File: config.mk
export PLATFORM = asap7
export DESIGN_NAME = user_pixel_fetch
export DESIGN_NICKNAME = d
export VERILOG_FILES = /design/src/rtl/user_pixel_pkg.sv /design/src/rtl/user_sat_counter.sv /design/src/rtl/user_pixel_fetch.sv
export SDC_FILE = /design/constraint.sdc
export NUM_CORES = 1
export LEC_CHECK = 0
export BUFFER_PORTS_ARGS = -buffer_cell BUFx3_ASAP7_75t_R
export CAP_MARGIN = 20
export CELL_PAD_IN_SITES_DETAIL_PLACEMENT = 1
export CELL_PAD_IN_SITES_GLOBAL_PLACEMENT = 1
export CORE_AREA = 1.2 1.2 18.5 18.7
export CORNER = BC
export CTS_BUF_LIST = BUFx4_ASAP7_75t_R BUFx8_ASAP7_75t_R
export CTS_CLUSTER_SIZE = 28
export DETAILED_ROUTE_END_ITERATION = 12
export DIE_AREA = 0 0 19.7 19.9
export GPL_TIMING_DRIVEN = 0
export PLACE_DENSITY_LB_ADDON = 0.1
export SLEW_MARGIN = 40
export SYNTH_ARGS = -nofsm -noshare
export SYNTH_HDL_FRONTEND = slang
export SYNTH_SLANG_ARGS = --single-unit
export TNS_END_PERCENT = 5
File: constraint.sdc
# times in ps, capacitances in fF
create_clock -name clk_i -period 383 [get_ports clk_i]
set_clock_uncertainty 15 [all_clocks]
set_input_delay 76.6 -clock clk_i [delete_from_list [all_inputs] [get_ports clk_i]]
set_output_delay 76.6 -clock clk_i [all_outputs]
set_load 10 [all_outputs]
File: src/rtl/user_pixel_pkg.sv
// Shared types and defaults for the pixel fetch block: FSM state encoding,
// parameter defaults and the little-endian byte selector.
package user_pixel_pkg;

  typedef enum logic [1:0] {
    StIdle,
    StMemReq,
    StMemWait,
    StResp
  } fetch_state_e;

  localparam logic [31:0] BaseAddrDefault   = 32'h1000_0000;
  localparam int unsigned StatsWidthDefault = 16;

  // Byte 0 lives in the least significant lane.
  function automatic logic [7:0] sel_byte(input logic [31:0] word, input logic [1:0] idx);
    logic [7:0] b;
    unique case (idx)
      2'd0: b = word[7:0];
      2'd1: b = word[15:8];
      2'd2: b = word[23:16];
      2'd3: b = word[31:24];
      default: b = word[7:0];
    endcase
    return b;
  endfunction

endpackage

File: src/rtl/user_sat_counter.sv
// Saturating up-counter with synchronous clear; holds at all-ones.
module user_sat_counter #(
  parameter int unsigned Width = 16
) (
  input  logic             clk_i,
  input  logic             rst_i,
  input  logic             clr_i,
  input  logic             inc_i,
  output logic [Width-1:0] cnt_o
);

  always_ff @(posedge clk_i or posedge rst_i) begin
    if (rst_i) begin
      cnt_o <= '0;
    end else if (clr_i) begin
      cnt_o <= '0;
    end else if (inc_i && (cnt_o != '1)) begin
      cnt_o <= cnt_o + Width'(1);
    end
  end

endmodule

File: src/rtl/user_pixel_fetch.sv
// Pixel fetch with a one-word cache in front of a read-only OBI-style master.
// Hit/miss statistics are built only when USER_PIXEL_FETCH_STATS_EN is defined.
module user_pixel_fetch
  import user_pixel_pkg::*;
#(
  parameter logic [31:0] BaseAddr   = BaseAddrDefault,
  parameter int unsigned StatsWidth = StatsWidthDefault
) (
  input  logic                  clk_i,
  input  logic                  rst_i,
  input  logic                  pix_req_i,
  input  logic [31:0]           pix_addr_i,
  output logic [7:0]            pix_data_o,
  output logic                  pix_valid_o,
  output logic                  pix_err_o,
  input  logic                  flush_i,
`ifdef USER_PIXEL_FETCH_STATS_EN
  output logic [StatsWidth-1:0] hit_cnt_o,
  output logic [StatsWidth-1:0] miss_cnt_o,
`endif
  output logic                  mem_req_o,
  output logic [31:0]           mem_addr_o,
  input  logic                  mem_gnt_i,
  input  logic                  mem_rvalid_i,
  input  logic [31:0]           mem_rdata_i,
  input  logic                  mem_err_i
);

  if (StatsWidth < 1) begin : gen_bad_stats_width
    $error("StatsWidth must be at least 1");
  end

  fetch_state_e state_q;

  logic        cache_valid_q;
  logic [29:0] cache_tag_q;
  logic [31:0] cache_data_q;

  // Outstanding miss: word tag and byte lane, latched when the request leaves IDLE.
  logic [29:0] req_tag_q;
  logic [1:0]  req_byte_q;

  logic hit;

  // A flush in the lookup cycle forces a miss.
  assign hit = cache_valid_q && (cache_tag_q == pix_addr_i[31:2]) && !flush_i;

  always_ff @(posedge clk_i or posedge rst_i) begin
    if (rst_i) begin
      state_q       <= StIdle;
      cache_valid_q <= 1'b0;
      cache_tag_q   <= '0;
      cache_data_q  <= '0;
      req_tag_q     <= '0;
      req_byte_q    <= '0;
      pix_data_o    <= '0;
      pix_valid_o   <= 1'b0;
      pix_err_o     <= 1'b0;
      mem_req_o     <= 1'b0;
      mem_addr_o    <= '0;
    end else begin
      pix_valid_o <= 1'b0;
      pix_err_o   <= 1'b0;

      unique case (state_q)
        StIdle: begin
          if (pix_req_i) begin
            if (hit) begin
              pix_data_o  <= sel_byte(cache_data_q, pix_addr_i[1:0]);
              pix_valid_o <= 1'b1;
              state_q     <= StResp;
            end else begin
              req_tag_q  <= pix_addr_i[31:2];
              req_byte_q <= pix_addr_i[1:0];
              mem_addr_o <= BaseAddr + {pix_addr_i[31:2], 2'b00};
              mem_req_o  <= 1'b1;
              state_q    <= StMemReq;
            end
          end
        end

        // Request is held until granted even if the consumer lets go.
        StMemReq: begin
          if (mem_gnt_i) begin
            mem_req_o <= 1'b0;
            state_q   <= StMemWait;
          end
        end

        StMemWait: begin
          if (mem_rvalid_i) begin
            pix_valid_o <= 1'b1;
            state_q     <= StResp;
            if (mem_err_i) begin
              pix_data_o    <= 8'hFF;
              pix_err_o     <= 1'b1;
              cache_valid_q <= 1'b0;
            end else begin
              pix_data_o    <= sel_byte(mem_rdata_i, req_byte_q);
              cache_tag_q   <= req_tag_q;
              cache_data_q  <= mem_rdata_i;
              cache_valid_q <= 1'b1;
            end
          end
        end

        // Bubble cycle: no lookup, lets the consumer move its address on.
        StResp: begin
          state_q <= StIdle;
        end

        default: begin
          state_q <= StIdle;
        end
      endcase

      // Flush beats a coincident fill.
      if (flush_i) begin
        cache_valid_q <= 1'b0;
      end
    end
  end

`ifdef USER_PIXEL_FETCH_STATS_EN
  logic lookup;

  assign lookup = (state_q == StIdle) && pix_req_i;

  user_sat_counter #(
    .Width(StatsWidth)
  ) u_hit_cnt (
    .clk_i(clk_i),
    .rst_i(rst_i),
    .clr_i(flush_i),
    .inc_i(lookup && hit),
    .cnt_o(hit_cnt_o)
  );

  user_sat_counter #(
    .Width(StatsWidth)
  ) u_miss_cnt (
    .clk_i(clk_i),
    .rst_i(rst_i),
    .clr_i(flush_i),
    .inc_i(lookup && !hit),
    .cnt_o(miss_cnt_o)
  );
`endif

endmodule
# --- Word-level counts from Yosys, hierarchy flattened ---
# Index checks and enable logic that the tools add are counted.
totals:
  reg_bits: 140
  in_bits: 71
  output_inout_bits: 43
classes:
  add_sub_neg: 1
  eq_ne: 15
  n_mux: 27
  bitwise: 2
  n_reduce_logical: 16
op_table:
  columns: ["cell", "count"]
  rows:
  - ["$pmux 8 s4", 2]
  - ["$add 29x32->32 const A", 1]
  - ["$mux 8", 4]
  - ["$eq 30x30->1", 1]
  - ["$pmux 8 s2", 1]
  - ["$mux 1", 13]
  - ["$eq 2x2->1 const B", 6]
  - ["$ne 2x2->1 const B", 5]
  - ["$reduce_and 3->1", 3]
  - ["$mux 2", 4]
  - ["$pmux 2 s4", 1]
  - ["$reduce_and 4->1", 2]
  - ["$reduce_bool 2->1", 4]
  - ["$eq 2x1->1 const B", 3]
  - ["$logic_not 2->1", 3]
  - ["$pmux 1 s2", 2]
  - ["$logic_and 1x1->1", 2]
  - ["$not 1->1", 2]
  - ["$reduce_and 2->1", 1]
  - ["$logic_not 1->1", 1]

# --- Logic depth before layout (Yosys ltp) ---
# Gate-level depths: netlist of the first run.
depth:
  word_depth: 6
  depth_mapped: 9
  mapped_depth_nobuf: 7

# --- Least setup slack after synthesis of the first run ---
# OpenSTA, ideal clock, no wires.
synth_timing:
  path_kind: "input -> register"
  startpoint: "in pix_addr_i[28]"
  endpoint: "reg mem_addr_o[30]"
  setup_ps: 15.1
  arrival_ps: 265.6
  t_required_ps: 352.9
  slack_ps: 87.3
  cell_stages: 9
  path_cell_list: "BUFx6f -> AO22x2 -> OR4x1 -> OR5x1 -> OR4x2 -> BUFx6f -> BUFx12f -> OA211x2 -> AOI21x1"
synth_via:
  elab_chain_len: 5
  elab_cells_between_ends: 6
  cone_classes: "1 x add/sub; 1 x eq/ne; 1 x bitwise; 3 x reduce/logical"
synth_rtl:
  columns: ["item", "line_no", "text"]
  rows:
  - ["from (decl)", "user_pixel_fetch.sv:12", "input logic [31:0] pix_addr_i,"]
  - ["parallel branches: the longest is 5 deep, another holds $add 29x32->32", null, null]
  - ["to (signal assigned)", "user_pixel_fetch.sv:75", "mem_addr_o <= BaseAddr + {pix_addr_i[31:2], 2'b00};"]
  - ["to (decl)", "user_pixel_fetch.sv:22", "output logic [31:0] mem_addr_o,"]
# Several ways; the timed one is not identified.
# A chain may end at the register's enable or synchronous reset.

# --- Worst setup path after layout of the first run ---
layout_timing:
  startpoint: "reg state_q[1]"
  endpoint: "reg cache_data_q[10]"
layout_via:
  elab_chain_len: 2
layout_rtl:
  columns: ["item", "line_no", "text"]
  rows:
  - ["from (decl)", "user_pixel_fetch.sv:33", "fetch_state_e state_q;"]
  - ["from (signal assigned)", "user_pixel_fetch.sv:50", "state_q <= StIdle;"]
  - ["from (signal assigned)", "user_pixel_fetch.sv:71", "state_q <= StResp;"]
  - ["from (signal assigned)", "user_pixel_fetch.sv:77", "state_q <= StMemReq;"]
  - ["$eq 2x2->1", "user_pixel_fetch.sv:65", "unique case (state_q)"]
  - ["$reduce_and 3->1 (no source line)", null, null]
  - ["to (signal assigned)", "user_pixel_fetch.sv:101", "cache_data_q <= mem_rdata_i;"]
  - ["to (decl)", "user_pixel_fetch.sv:37", "logic [31:0] cache_data_q;"]
# No other way between the ends.

==> impl_metrics.py, run 1 <==
metrics = {
    "run_status": {
        "status": "complete, no violations",
    },
    "critical_path": {
        "worstPathArrival_ps": 313,
        "cpMostUsedCell": "BUFx2",
        "crit_fanout": 10,
        "cp.buffers_inverters": 4,
        "cp_data_required_time_ps": 407,
        "slowest_stage": "DFFASRHQNx1",
        "crit_chain": "INVx1 > AND2x2 > NAND2x1 > OR2x2 > BUFx2 > BUFx2 > BUFx2 > OA21x2",
        "cp-end-kind": "flip-flop",
        "cpLargestDelayFamily": "buffers and inverters",
        "cpPeakStageDelay_ps": 56,
        "start_kind": "flip-flop",
        "worstSetupPathType": "reg2reg",
    },
    "route": {
        "routed_wl_um": 2490,
        "dr.pass1.iters": 4,
        "m3WireLength_um": 1210,
        "post_drt_wl_per_cell_um": 2.52,
        "postRouteAntennaNets": 0,
        "via_per_inst": 6.72,
        "vias": 6640,
        "drt-m2-wl_um": 1040,
        "m4_length_um": 151,
        "drc": 0,
        "drtIter0Drc": 125,
    },
    "cts": {
        "root_buffer": "BUFx4",
        "cts_resized": 0,
        "clk_pin_slew_ps": 26,
        "cts_buffer_depth": 2,
        "cts_sinks": 112,
        "clk_latency_ps": 55,
        "htreeDepth": 3,
        "cts_setup_buffers": 0,
        "cts_buffers": 9,
        "ctsHoldBuffers": 0,
        "cts_tree": "built",
    },
    "die": {
        "dieArea_um2": 392,
        "io_pins": 114,
        "num_rows": 64,
        "start_util_pct": 29.6,
        "fp.dieH_um": 19.9,
        "die_width_um": 19.7,
        "coreArea_um2": 298,
    },
    "logic_synthesis": {
        "yosysTopAreaCell": "DFFASRHQNx1",
        "syn_area_um2": 88.0,
        "syn_inst": 620,
        "synth_comb_area_leader": "compound AO/OA/AOI/OAI gates",
        "synthArstFlopShare_pct": 100,
        "synth_seq_cells": 112,
        "ys_seq_area_share_pct": 48.2,
        "synth_xor_area_share_pct": 3.10,
        "synth.avg_cell_area_um2": 0.142,
        "synth_ff_type": "DFFASRHQNx1",
        "synth_fa_ha_area_share_pct": 0,
        "synth-simple-area-share_pct": 15.2,
        "yosys_warnings": 1,
        "synth_cell_types": 32,
        "synth.area.top_cells": "DFFASRHQNx1 48%, OA21x2 12%, NAND2x1 8.1%, AO21x1 5.5%, BUFx2 4.7%",
        "yosys.area.top_type_share_pct": 48.2,
        "synth-compound-area-share_pct": 24.0,
    },
    "cells_and_area": {
        "drive_gt1_share_pct": 40.9,
        "area_delta_synth_final_pct": 24.1,
        "num_antenna_cells": 0,
        "multi_input_area_um2": 37.2,
        "finish.utilization_pct": 36.7,
        "nets": 926,
        "seqCellArea_um2": 42.5,
        "nFillCells": 1792,
    },
    "place": {
        "port_buffers": 109,
        "gp_congestion": 0.540,
        "place_hpwl_um": 1870,
    },
    "global_route": {
        "grt_pass1_wl_um": 3710,
        "grt_max_degree": 33,
        "track_usage_pct": 7.75,
        "grt.overflow.total": 0,
        "grt_pass1_vias": 6476,
    },
    "power": {
        "p_leak_nw": 56.7,
        "peakVddDrop_mv": 2.74,
        "powerDensity_nw_per_um2": 23900,
    },
    "sta": {
        "min_period_over_period_pct": 75.5,
        "setup_viol": 0,
        "slew_viol_final": 0,
        "grt_setup_unrepaired": "false",
        "worst_pin_slew_ps": 71.4,
        "slew_headroom_pct": 77.7,
        "hold_viol_final": 0,
        "hold_ws_ps": 11.5,
        "setup_tns_ps": 0,
        "max_freq_ghz": 3.46,
        "fin_crit_ps": 289,
    },
    "job": {
        "drv_cap": 0,
    },
    "worst_hold_path": {
        "min_path_type": "in2reg",
    },
}
## cell usage in the layout, fill, tap and decap left out, drive strengths merged, types with 16 or more instances in the layout
cell         n
BUF        185
DFFASRHQN  112
TIEHI      112
OA21       102
NAND2       83
INV         77
AO21        56
OA211       19
AND3        18
OR3         18
XNOR2       16
## state kept, by name, summed over array words and instances, names as in the netlist
register       count
cache_data_q      32
cache_tag_q       30
req_tag_q         30
pix_data_o         8
mem_addr_o         4
req_byte_q         2
state_q            2
cache_valid_q      1
mem_req_o          1
pix_err_o          1
pix_valid_o        1
## stage by stage
step | worst slack (ps) | total power [mW] | cells | area, um2
2_1_floorplan | 84.5 | 2.11 | 732 | 92.9
3_3_place_gp | -3.05 | 2.39 | 969 | 106
3_5_place_dp | 66.9 | 2.39 | 972 | 107
4_1_cts | 91.9 | 2.63 | 988 | 109
5_1_grt | 81.9 | 2.70 | 988 | 109
6_report | 93.7 | 2.61 | 988 | 109
## logic make-up after synthesis
logic type | Yosys count
AO/OA/AOI/OAI | 203
AND/OR/NAND/NOR | 150
buffers and inverters | 136
flip-flops | 112
XOR/XNOR | 17
other | 2
## routing by layer
layer / up-vias / global-route usage (%) / part of all wire (%)
M1: 2387 / - / -
M2: 3871 / 17.8 / 42
M3: 301 / 15.9 / 48
M4: 81 / 1.86 / 6.1
M5: 0 / 2.15 / 3.4
M6: 0 / 0 / 0
M7: - / 0 / 0
## worst paths after layout
path	from	cells past startpoint	end	slack, ps
setup / recovery	state_q[1]$_DFFE_PP0P_	8	cache_data_q[10]$_DFFE_PP0P_	94
hold / removal	flush_i	2	cache_valid_q$_DFFE_PP0P_	11
setup reg to reg	state_q[1]$_DFFE_PP0P_	8	cache_data_q[10]$_DFFE_PP0P_	94
hold reg to reg	mem_addr_o[30]$_DFFE_PP0P_	1	mem_addr_o[30]$_DFFE_PP0P_	25
max in group asynchronous	rst_i	4	cache_tag_q[22]$_DFFE_PP0P_	255
min in group asynchronous	rst_i	2	cache_tag_q[3]$_DFFE_PP0P_	13
## cell usage after synthesis, types with 4 or more instances
cell type,n
OR4x1,6
BUFx2,57
OA21x2,102
OAI22x1,5
AO221x1,9
BUFx3,4
AO21x1,55
DFFASRHQNx1,112
INVx1,71
OA211x2,19
NAND2x1,82
AND2x2,14
AOI21x1,5
OR3x1,18
AND3x1,18
NOR2x1,6
XNOR2x2,16
## area by class of cell
cell class	count	area share [%]
multi-input cells	370	34.1
flip-flops and latches	112	38.9
clock buffers	9	0.841
plain buffers	64	4.63
inverters	72	2.95
well taps	128	3.42
clock inverters	7	1.03
repair buffers	112	9.61
tie cells	114	4.56
## worst reg2reg max path: cells and delay by family, from the launching register on
kind            cells  stage delay, ps
buf+inv             4             106
flops               1              56
simple gates        3              76
compound gates      1              23
## power by group
group / internal (mW) / switching, mW
clock network: 0.0737 / 0.169
logic: 0.686 / 0.757
registers: 0.775 / 0.152
Power figures use the tool's default switching activity.
==> run 2, diff against run 1 <==
- clock period: 383 -> 260 ps (I/O delays scaled with it)
==> run 2 against run 1 <==
  * The run now ends with negative setup slack unresolved
  * Wire length grew 3.4%
  * Non-clock buffer count up 85
  * Via count rose by 4.7%
  * Largest power group unchanged
==> impl_metrics.py, run 2 (same netlist as run 1, synthesis figures left out) <==
metrics = {
    "sta": {
        "max_freq_ghz": 3.72,
        "hold_viol_final": 0,
        "grt_setup_unrepaired": "true",
        "setup_ws_ps": -8.65,
        "setup_tns_ps": -95.5,
        "setup_viol": 21,
        "slew_headroom_pct": 78.4,
        "slew_viol_final": 0,
        "fin_crit_ps": 269,
        "min_period_over_period_pct": 103,
        "hold_ws_ps": 6.30,
        "worst_pin_slew_ps": 69.2,
    },
    "route": {
        "top_layer": "M5",
        "drtIter0Drc": 129,
        "drt-m2-wl_um": 1100,
        "routed_wl_um": 2570,
        "via_per_inst": 6.48,
        "post_drt_wl_per_cell_um": 2.40,
        "dr.pass1.iters": 4,
        "postRouteAntennaNets": 0,
        "m4_length_um": 148,
        "vias": 6952,
        "drc": 0,
        "m3WireLength_um": 1230,
    },
    "place": {
        "place_hpwl_um": 1850,
        "pre_cts_slack_ps": -33.2,
        "place_inst": 972,
        "port_buffers": 109,
        "gp_congestion": 0.549,
    },
    "cells_and_area": {
        "top_register": "cache_data_q",
        "seqCellArea_um2": 42.5,
        "nFillCells": 1843,
        "multi_input_area_um2": 37.4,
        "nets": 1011,
        "num_antenna_cells": 0,
        "final_cell_mix": "134 x BUFx3, 118 x BUFx2, 112 x DFFASRHQNx1, 112 x TIEHIx1, 102 x OA21x2",
        "finish.utilization_pct": 39.0,
        "area_delta_synth_final_pct": 31.9,
        "layout_commonest_cell": "BUFx3",
        "drive_gt1_share_pct": 46.3,
        "largest_reg_flops": 32,
        "largestRegisters": "cache_data_q x32, cache_tag_q x30, req_tag_q x30",
        "fin_cells": 1073,
    },
    "job": {
        "drv_cap": 0,
    },
    "power": {
        "peakVddDrop_mv": 4.54,
        "powerDensity_nw_per_um2": 34000,
        "p_leak_nw": 62.0,
    },
    "cts": {
        "cts_buffers": 9,
        "cts_buffer_depth": 2,
        "root_buffer": "BUFx4",
        "cts_tree": "built",
        "clk_pin_slew_ps": 27,
        "htreeDepth": 3,
        "cts_sinks": 112,
        "clk_latency_ps": 54,
    },
    "global_route": {
        "grt_pass1_wl_um": 3830,
        "grt.overflow.total": 0,
        "grt_max_degree": 33,
        "grt_pass1_vias": 6721,
        "track_usage_pct": 7.99,
    },
    "die": {
        "io_pins": 114,
        "dieArea_um2": 392,
        "die_width_um": 19.7,
        "start_util_pct": 29.6,
        "fp.dieH_um": 19.9,
        "coreArea_um2": 298,
        "num_rows": 64,
    },
    "worst_hold_path": {
        "min_to": "state_q[1]$_DFFE_PP0P_",
        "min_path_type": "in2reg",
        "hold_depth": 4,
        "hp-start": "pix_req_i",
    },
    "critical_path": {
        "worstSetupPathType": "reg2reg",
        "rr_startpoint": "cache_tag_q[0]$_DFFE_PP0P_",
        "cp_data_required_time_ps": 286,
        "start_kind": "flip-flop",
        "reg2reg_depth": 8,
        "r2r_end": "mem_addr_o[30]$_DFFE_PP0P_",
        "regToRegSetupSlack_ps": -9,
        "cp-end-kind": "flip-flop",
        "crit_fanout": 7,
        "worstPathArrival_ps": 295,
    },
    "run_status": {
        "violations": "negative setup slack",
        "status": "finished, violations left",
    },
}
==> run 2: cell count changes in the layout (fill, tap and decap cells not counted), sizes merged <==
| cell | previous run | this run |
|---|---|---|
| INV | 77 | 76 |
| BUF | 185 | 271 |
==> run 2: layout make-up <==
| type | instances | area share, % |
|---|---|---|
| Clock buffer | 10 | 0.941 |
| Multi-Input combinational cell | 370 | 32.2 |
| Clock inverter | 6 | 0.904 |
| Sequential cell | 112 | 36.6 |
| Inverter | 72 | 2.79 |
| Tie cell | 114 | 4.29 |
| Tap cell | 128 | 3.21 |
| Buffer | 64 | 4.44 |
| Timing Repair Buffer | 197 | 14.7 |
==> run 2: per-stage QoR <==
step / instance area, um2 / total power [mW]
6_report: 116 / 3.95
2_1_floorplan: 92.9 / 3.10
4_1_cts: 116 / 3.95
3_5_place_dp: 107 / 3.52
3_3_place_gp: 106 / 3.50
5_1_grt: 116 / 4.09
==> run 2: power by group <==
part	switching, mW	internal [mW]	total (mW)	leakage (nW)
sequential	0.213	1.14	1.35	13.8
clock	0.250	0.121	0.371	1.33
combinational	1.15	1.08	2.23	46.9
total	1.61	2.35	3.95	62.0
==> run 2: routing by layer <==
metal	vias up	global-route usage, %
M2	3987	19.1
M3	334	16.0
M1	2557	-
M4	74	1.73
M6	0	0
M7	-	0
M5	0	2.04
==> run 2: worst max path at each step <==
stage,from,endpoint,slack (ps),cells after the start
2_1_floorplan,pix_addr_i[28],mem_addr_o[30]$_DFFE_PP0P_,-11,9
3_5_place_dp,pix_addr_i[24],req_tag_q[3]$_DFFE_PP0P_,-33,8
5_1_grt,cache_tag_q[22]$_DFFE_PP0P_,mem_addr_o[30]$_DFFE_PP0P_,-13,8
4_1_cts,cache_tag_q[29]$_DFFE_PP0P_,mem_addr_o[30]$_DFFE_PP0P_,-10,8
6_report,cache_tag_q[0]$_DFFE_PP0P_,mem_addr_o[30]$_DFFE_PP0P_,-9,8
3_3_place_gp,pix_addr_i[24],req_tag_q[3]$_DFFE_PP0P_,-33,8
==> run 2: repair_timing <==
action / in CTS / in global routing
endpoints found under the setup margin: 99 / 65
setup buffers: 13 / 6
pin swaps: 9 / 9
endpoints found under the hold margin: 89 / 0
gates resized for setup: 7 / 1
hold buffers: 66 / 0
==> run 2: worst max-delay path, cell delays in order, from the launching register on <==
cell,delay [ps]
DFFASRHQNx1,48
XNOR2x2,28
OR5x1,29
OR4x1,23
OR4x2,37
BUFx6f,18
BUFx12f,15
OA211x2,27
AOI21x1,9
==> run 3, diff against run 2 <==
- SETUP_SLACK_MARGIN: unset -> 15.0
==> run 3 against run 2 <==
  * The run still ends with negative setup slack unresolved
  * Clock power barely moved
  * Sequential power barely moved
  * Utilization barely moved
  * Die area did not move
  * Combinational power barely moved
  * Cell count did not move
  * Worst setup slack got worse by 1.2 ps
  * Register-to-register slack barely moved
  * Worst hold slack got worse by 0.58 ps
  * Wire length barely moved
  * Sequential share of layout area barely moved
  * Largest cell class unchanged
==> impl_metrics.py, run 3 (same netlist as run 1, synthesis figures left out) <==
metrics = {
    "run_status": {
        "status": "finished, violations left",
        "violations": "negative setup slack",
    },
    "cells_and_area": {
        "largestRegisters": "cache_data_q x32, cache_tag_q x30, req_tag_q x30",
        "final_cell_mix": "136 x BUFx3, 115 x BUFx2, 112 x DFFASRHQNx1, 112 x TIEHIx1, 102 x OA21x2",
        "nets": 1011,
        "layout_commonest_cell": "BUFx3",
        "drive_gt1_share_pct": 46.3,
        "finish.utilization_pct": 39.1,
        "top_register": "cache_data_q",
        "largest_reg_flops": 32,
        "nFillCells": 1845,
        "final_cell_area_um2": 116,
        "num_antenna_cells": 0,
        "area_delta_synth_final_pct": 32.1,
    },
    "critical_path": {
        "crit_fanout": 7,
        "worstPathArrival_ps": 296,
        "cp-end-kind": "flip-flop",
        "start_kind": "flip-flop",
        "worstSetupStartpoint": "cache_tag_q[0]$_DFFE_PP0P_",
        "worstSetupPathType": "reg2reg",
        "regToRegSetupSlack_ps": -10,
        "cp_data_required_time_ps": 286,
        "rr_startpoint": "cache_tag_q[0]$_DFFE_PP0P_",
    },
    "cts": {
        "cts_sinks": 112,
        "clk_pin_slew_ps": 29,
        "clk_latency_ps": 55,
        "htreeDepth": 3,
        "root_buffer": "BUFx4",
        "cts_buffers": 9,
        "cts_buffer_depth": 2,
        "cts_tree": "built",
    },
    "die": {
        "coreArea_um2": 298,
        "io_pins": 114,
        "die_width_um": 19.7,
        "start_util_pct": 29.6,
        "fp.dieH_um": 19.9,
        "num_rows": 64,
        "dieArea_um2": 392,
    },
    "global_route": {
        "grt_max_degree": 33,
        "track_usage_pct": 8.01,
        "grt_pass1_wl_um": 3830,
        "grt_pass1_vias": 6724,
        "grt.overflow.total": 0,
    },
    "sta": {
        "hold_ws_ps": 5.72,
        "min_period_over_period_pct": 104,
        "slew_headroom_pct": 78.4,
        "max_freq_ghz": 3.71,
        "fin_crit_ps": 270,
        "setup_viol": 21,
        "hold_viol_final": 0,
        "worst_pin_slew_ps": 69.2,
        "grt_setup_unrepaired": "true",
        "slew_viol_final": 0,
        "setup_ws_ps": -9.87,
        "setup_tns_ps": -115,
    },
    "power": {
        "total_power_mw": 3.96,
        "peakVddDrop_mv": 4.54,
        "powerDensity_nw_per_um2": 34000,
        "p_leak_nw": 62.3,
    },
    "route": {
        "drc": 0,
        "vias": 6990,
        "routed_wl_um": 2570,
        "postRouteAntennaNets": 0,
        "post_drt_wl_per_cell_um": 2.40,
        "via_per_inst": 6.51,
        "dr.pass1.iters": 4,
        "drtIter0Drc": 124,
    },
    "worst_hold_path": {
        "min_path_type": "in2reg",
        "hp-start": "mem_rdata_i[6]",
    },
    "place": {
        "placed_area_um2": 107,
        "place_hpwl_um": 1850,
        "gp_congestion": 0.549,
        "port_buffers": 109,
    },
    "job": {
        "drv_cap": 0,
    },
}
[run 3: cell count changes in the layout (fill, tap and decap cells not counted)]
cell	before	now
BUFx2	118	115
BUFx6f	4	5
BUFx3	134	136
[run 3: final timing paths]
path                                                to  depth (start not counted)
max                         mem_addr_o[30]$_DFFE_PP0P_                          8
min                        cache_data_q[6]$_DFFE_PP0P_                          3
min in group asynchronous     req_tag_q[3]$_DFFE_PP0P_                          4
min reg2reg                 mem_addr_o[30]$_DFFE_PP0P_                          1
max reg2reg                 mem_addr_o[30]$_DFFE_PP0P_                          8
max in group asynchronous       state_q[0]$_DFFE_PP0P_                          7
[run 3: through the flow]
stage	instances	setup WS, ps
2_1_floorplan	732	-11.1
3_3_place_gp	969	-32.8
3_5_place_dp	972	-33.2
4_1_cts	1067	-10.5
5_1_grt	1073	-13.1
6_report	1073	-9.87
[run 3: critical path: stages (launching register included)]
cell	delay, ps
DFFASRHQNx1	48
XNOR2x2	28
OR5x1	29
OR4x1	23
OR4x2	37
BUFx6f	19
BUFx12f	15
OA211x2	28
AOI21x1	9
[run 3: layer usage]
layer  vias up  share of wire [%]  track usage [%]  wire, um
M1        2557                  -                -         -
M2        4014                 43             19.2      1100
M3         343                 48             16.0      1240
M4          76                5.7             1.73       147
M5           0                3.4             2.04        88
M6           0                  0                0         0
M7           -                  0                0         0
[run 3: report_power, final]
| part | leakage [nW] | switching, mW | internal, mW | total (mW) |
|---|---|---|---|---|
| logic | 47.2 | 1.15 | 1.08 | 2.23 |
| clock network | 1.33 | 0.248 | 0.121 | 0.369 |
| registers | 13.8 | 0.213 | 1.14 | 1.35 |
[run 3: area by class of cell]
cell class | instances | area [um2] | area share, %
Inverter | 72 | 3.24 | 2.78
Clock buffer | 10 | 1.09 | 0.941
Buffer | 64 | 5.26 | 4.53
Tap cell | 128 | 3.73 | 3.21
Tie cell | 114 | 4.99 | 4.29
Clock inverter | 6 | 1.05 | 0.903
Multi-Input combinational cell | 370 | 37.4 | 32.1
Sequential cell | 112 | 42.5 | 36.5
Timing Repair Buffer | 197 | 17.1 | 14.7
[run 3: timing repair]
action	4_1_cts	5_1_grt
pin swaps	9	9
resized for setup	8	5
gates cloned	0	0
hold buffers	66	0
setup endpoints to repair	106	84
setup buffers	13	6
endpoints found under the hold margin	89	0
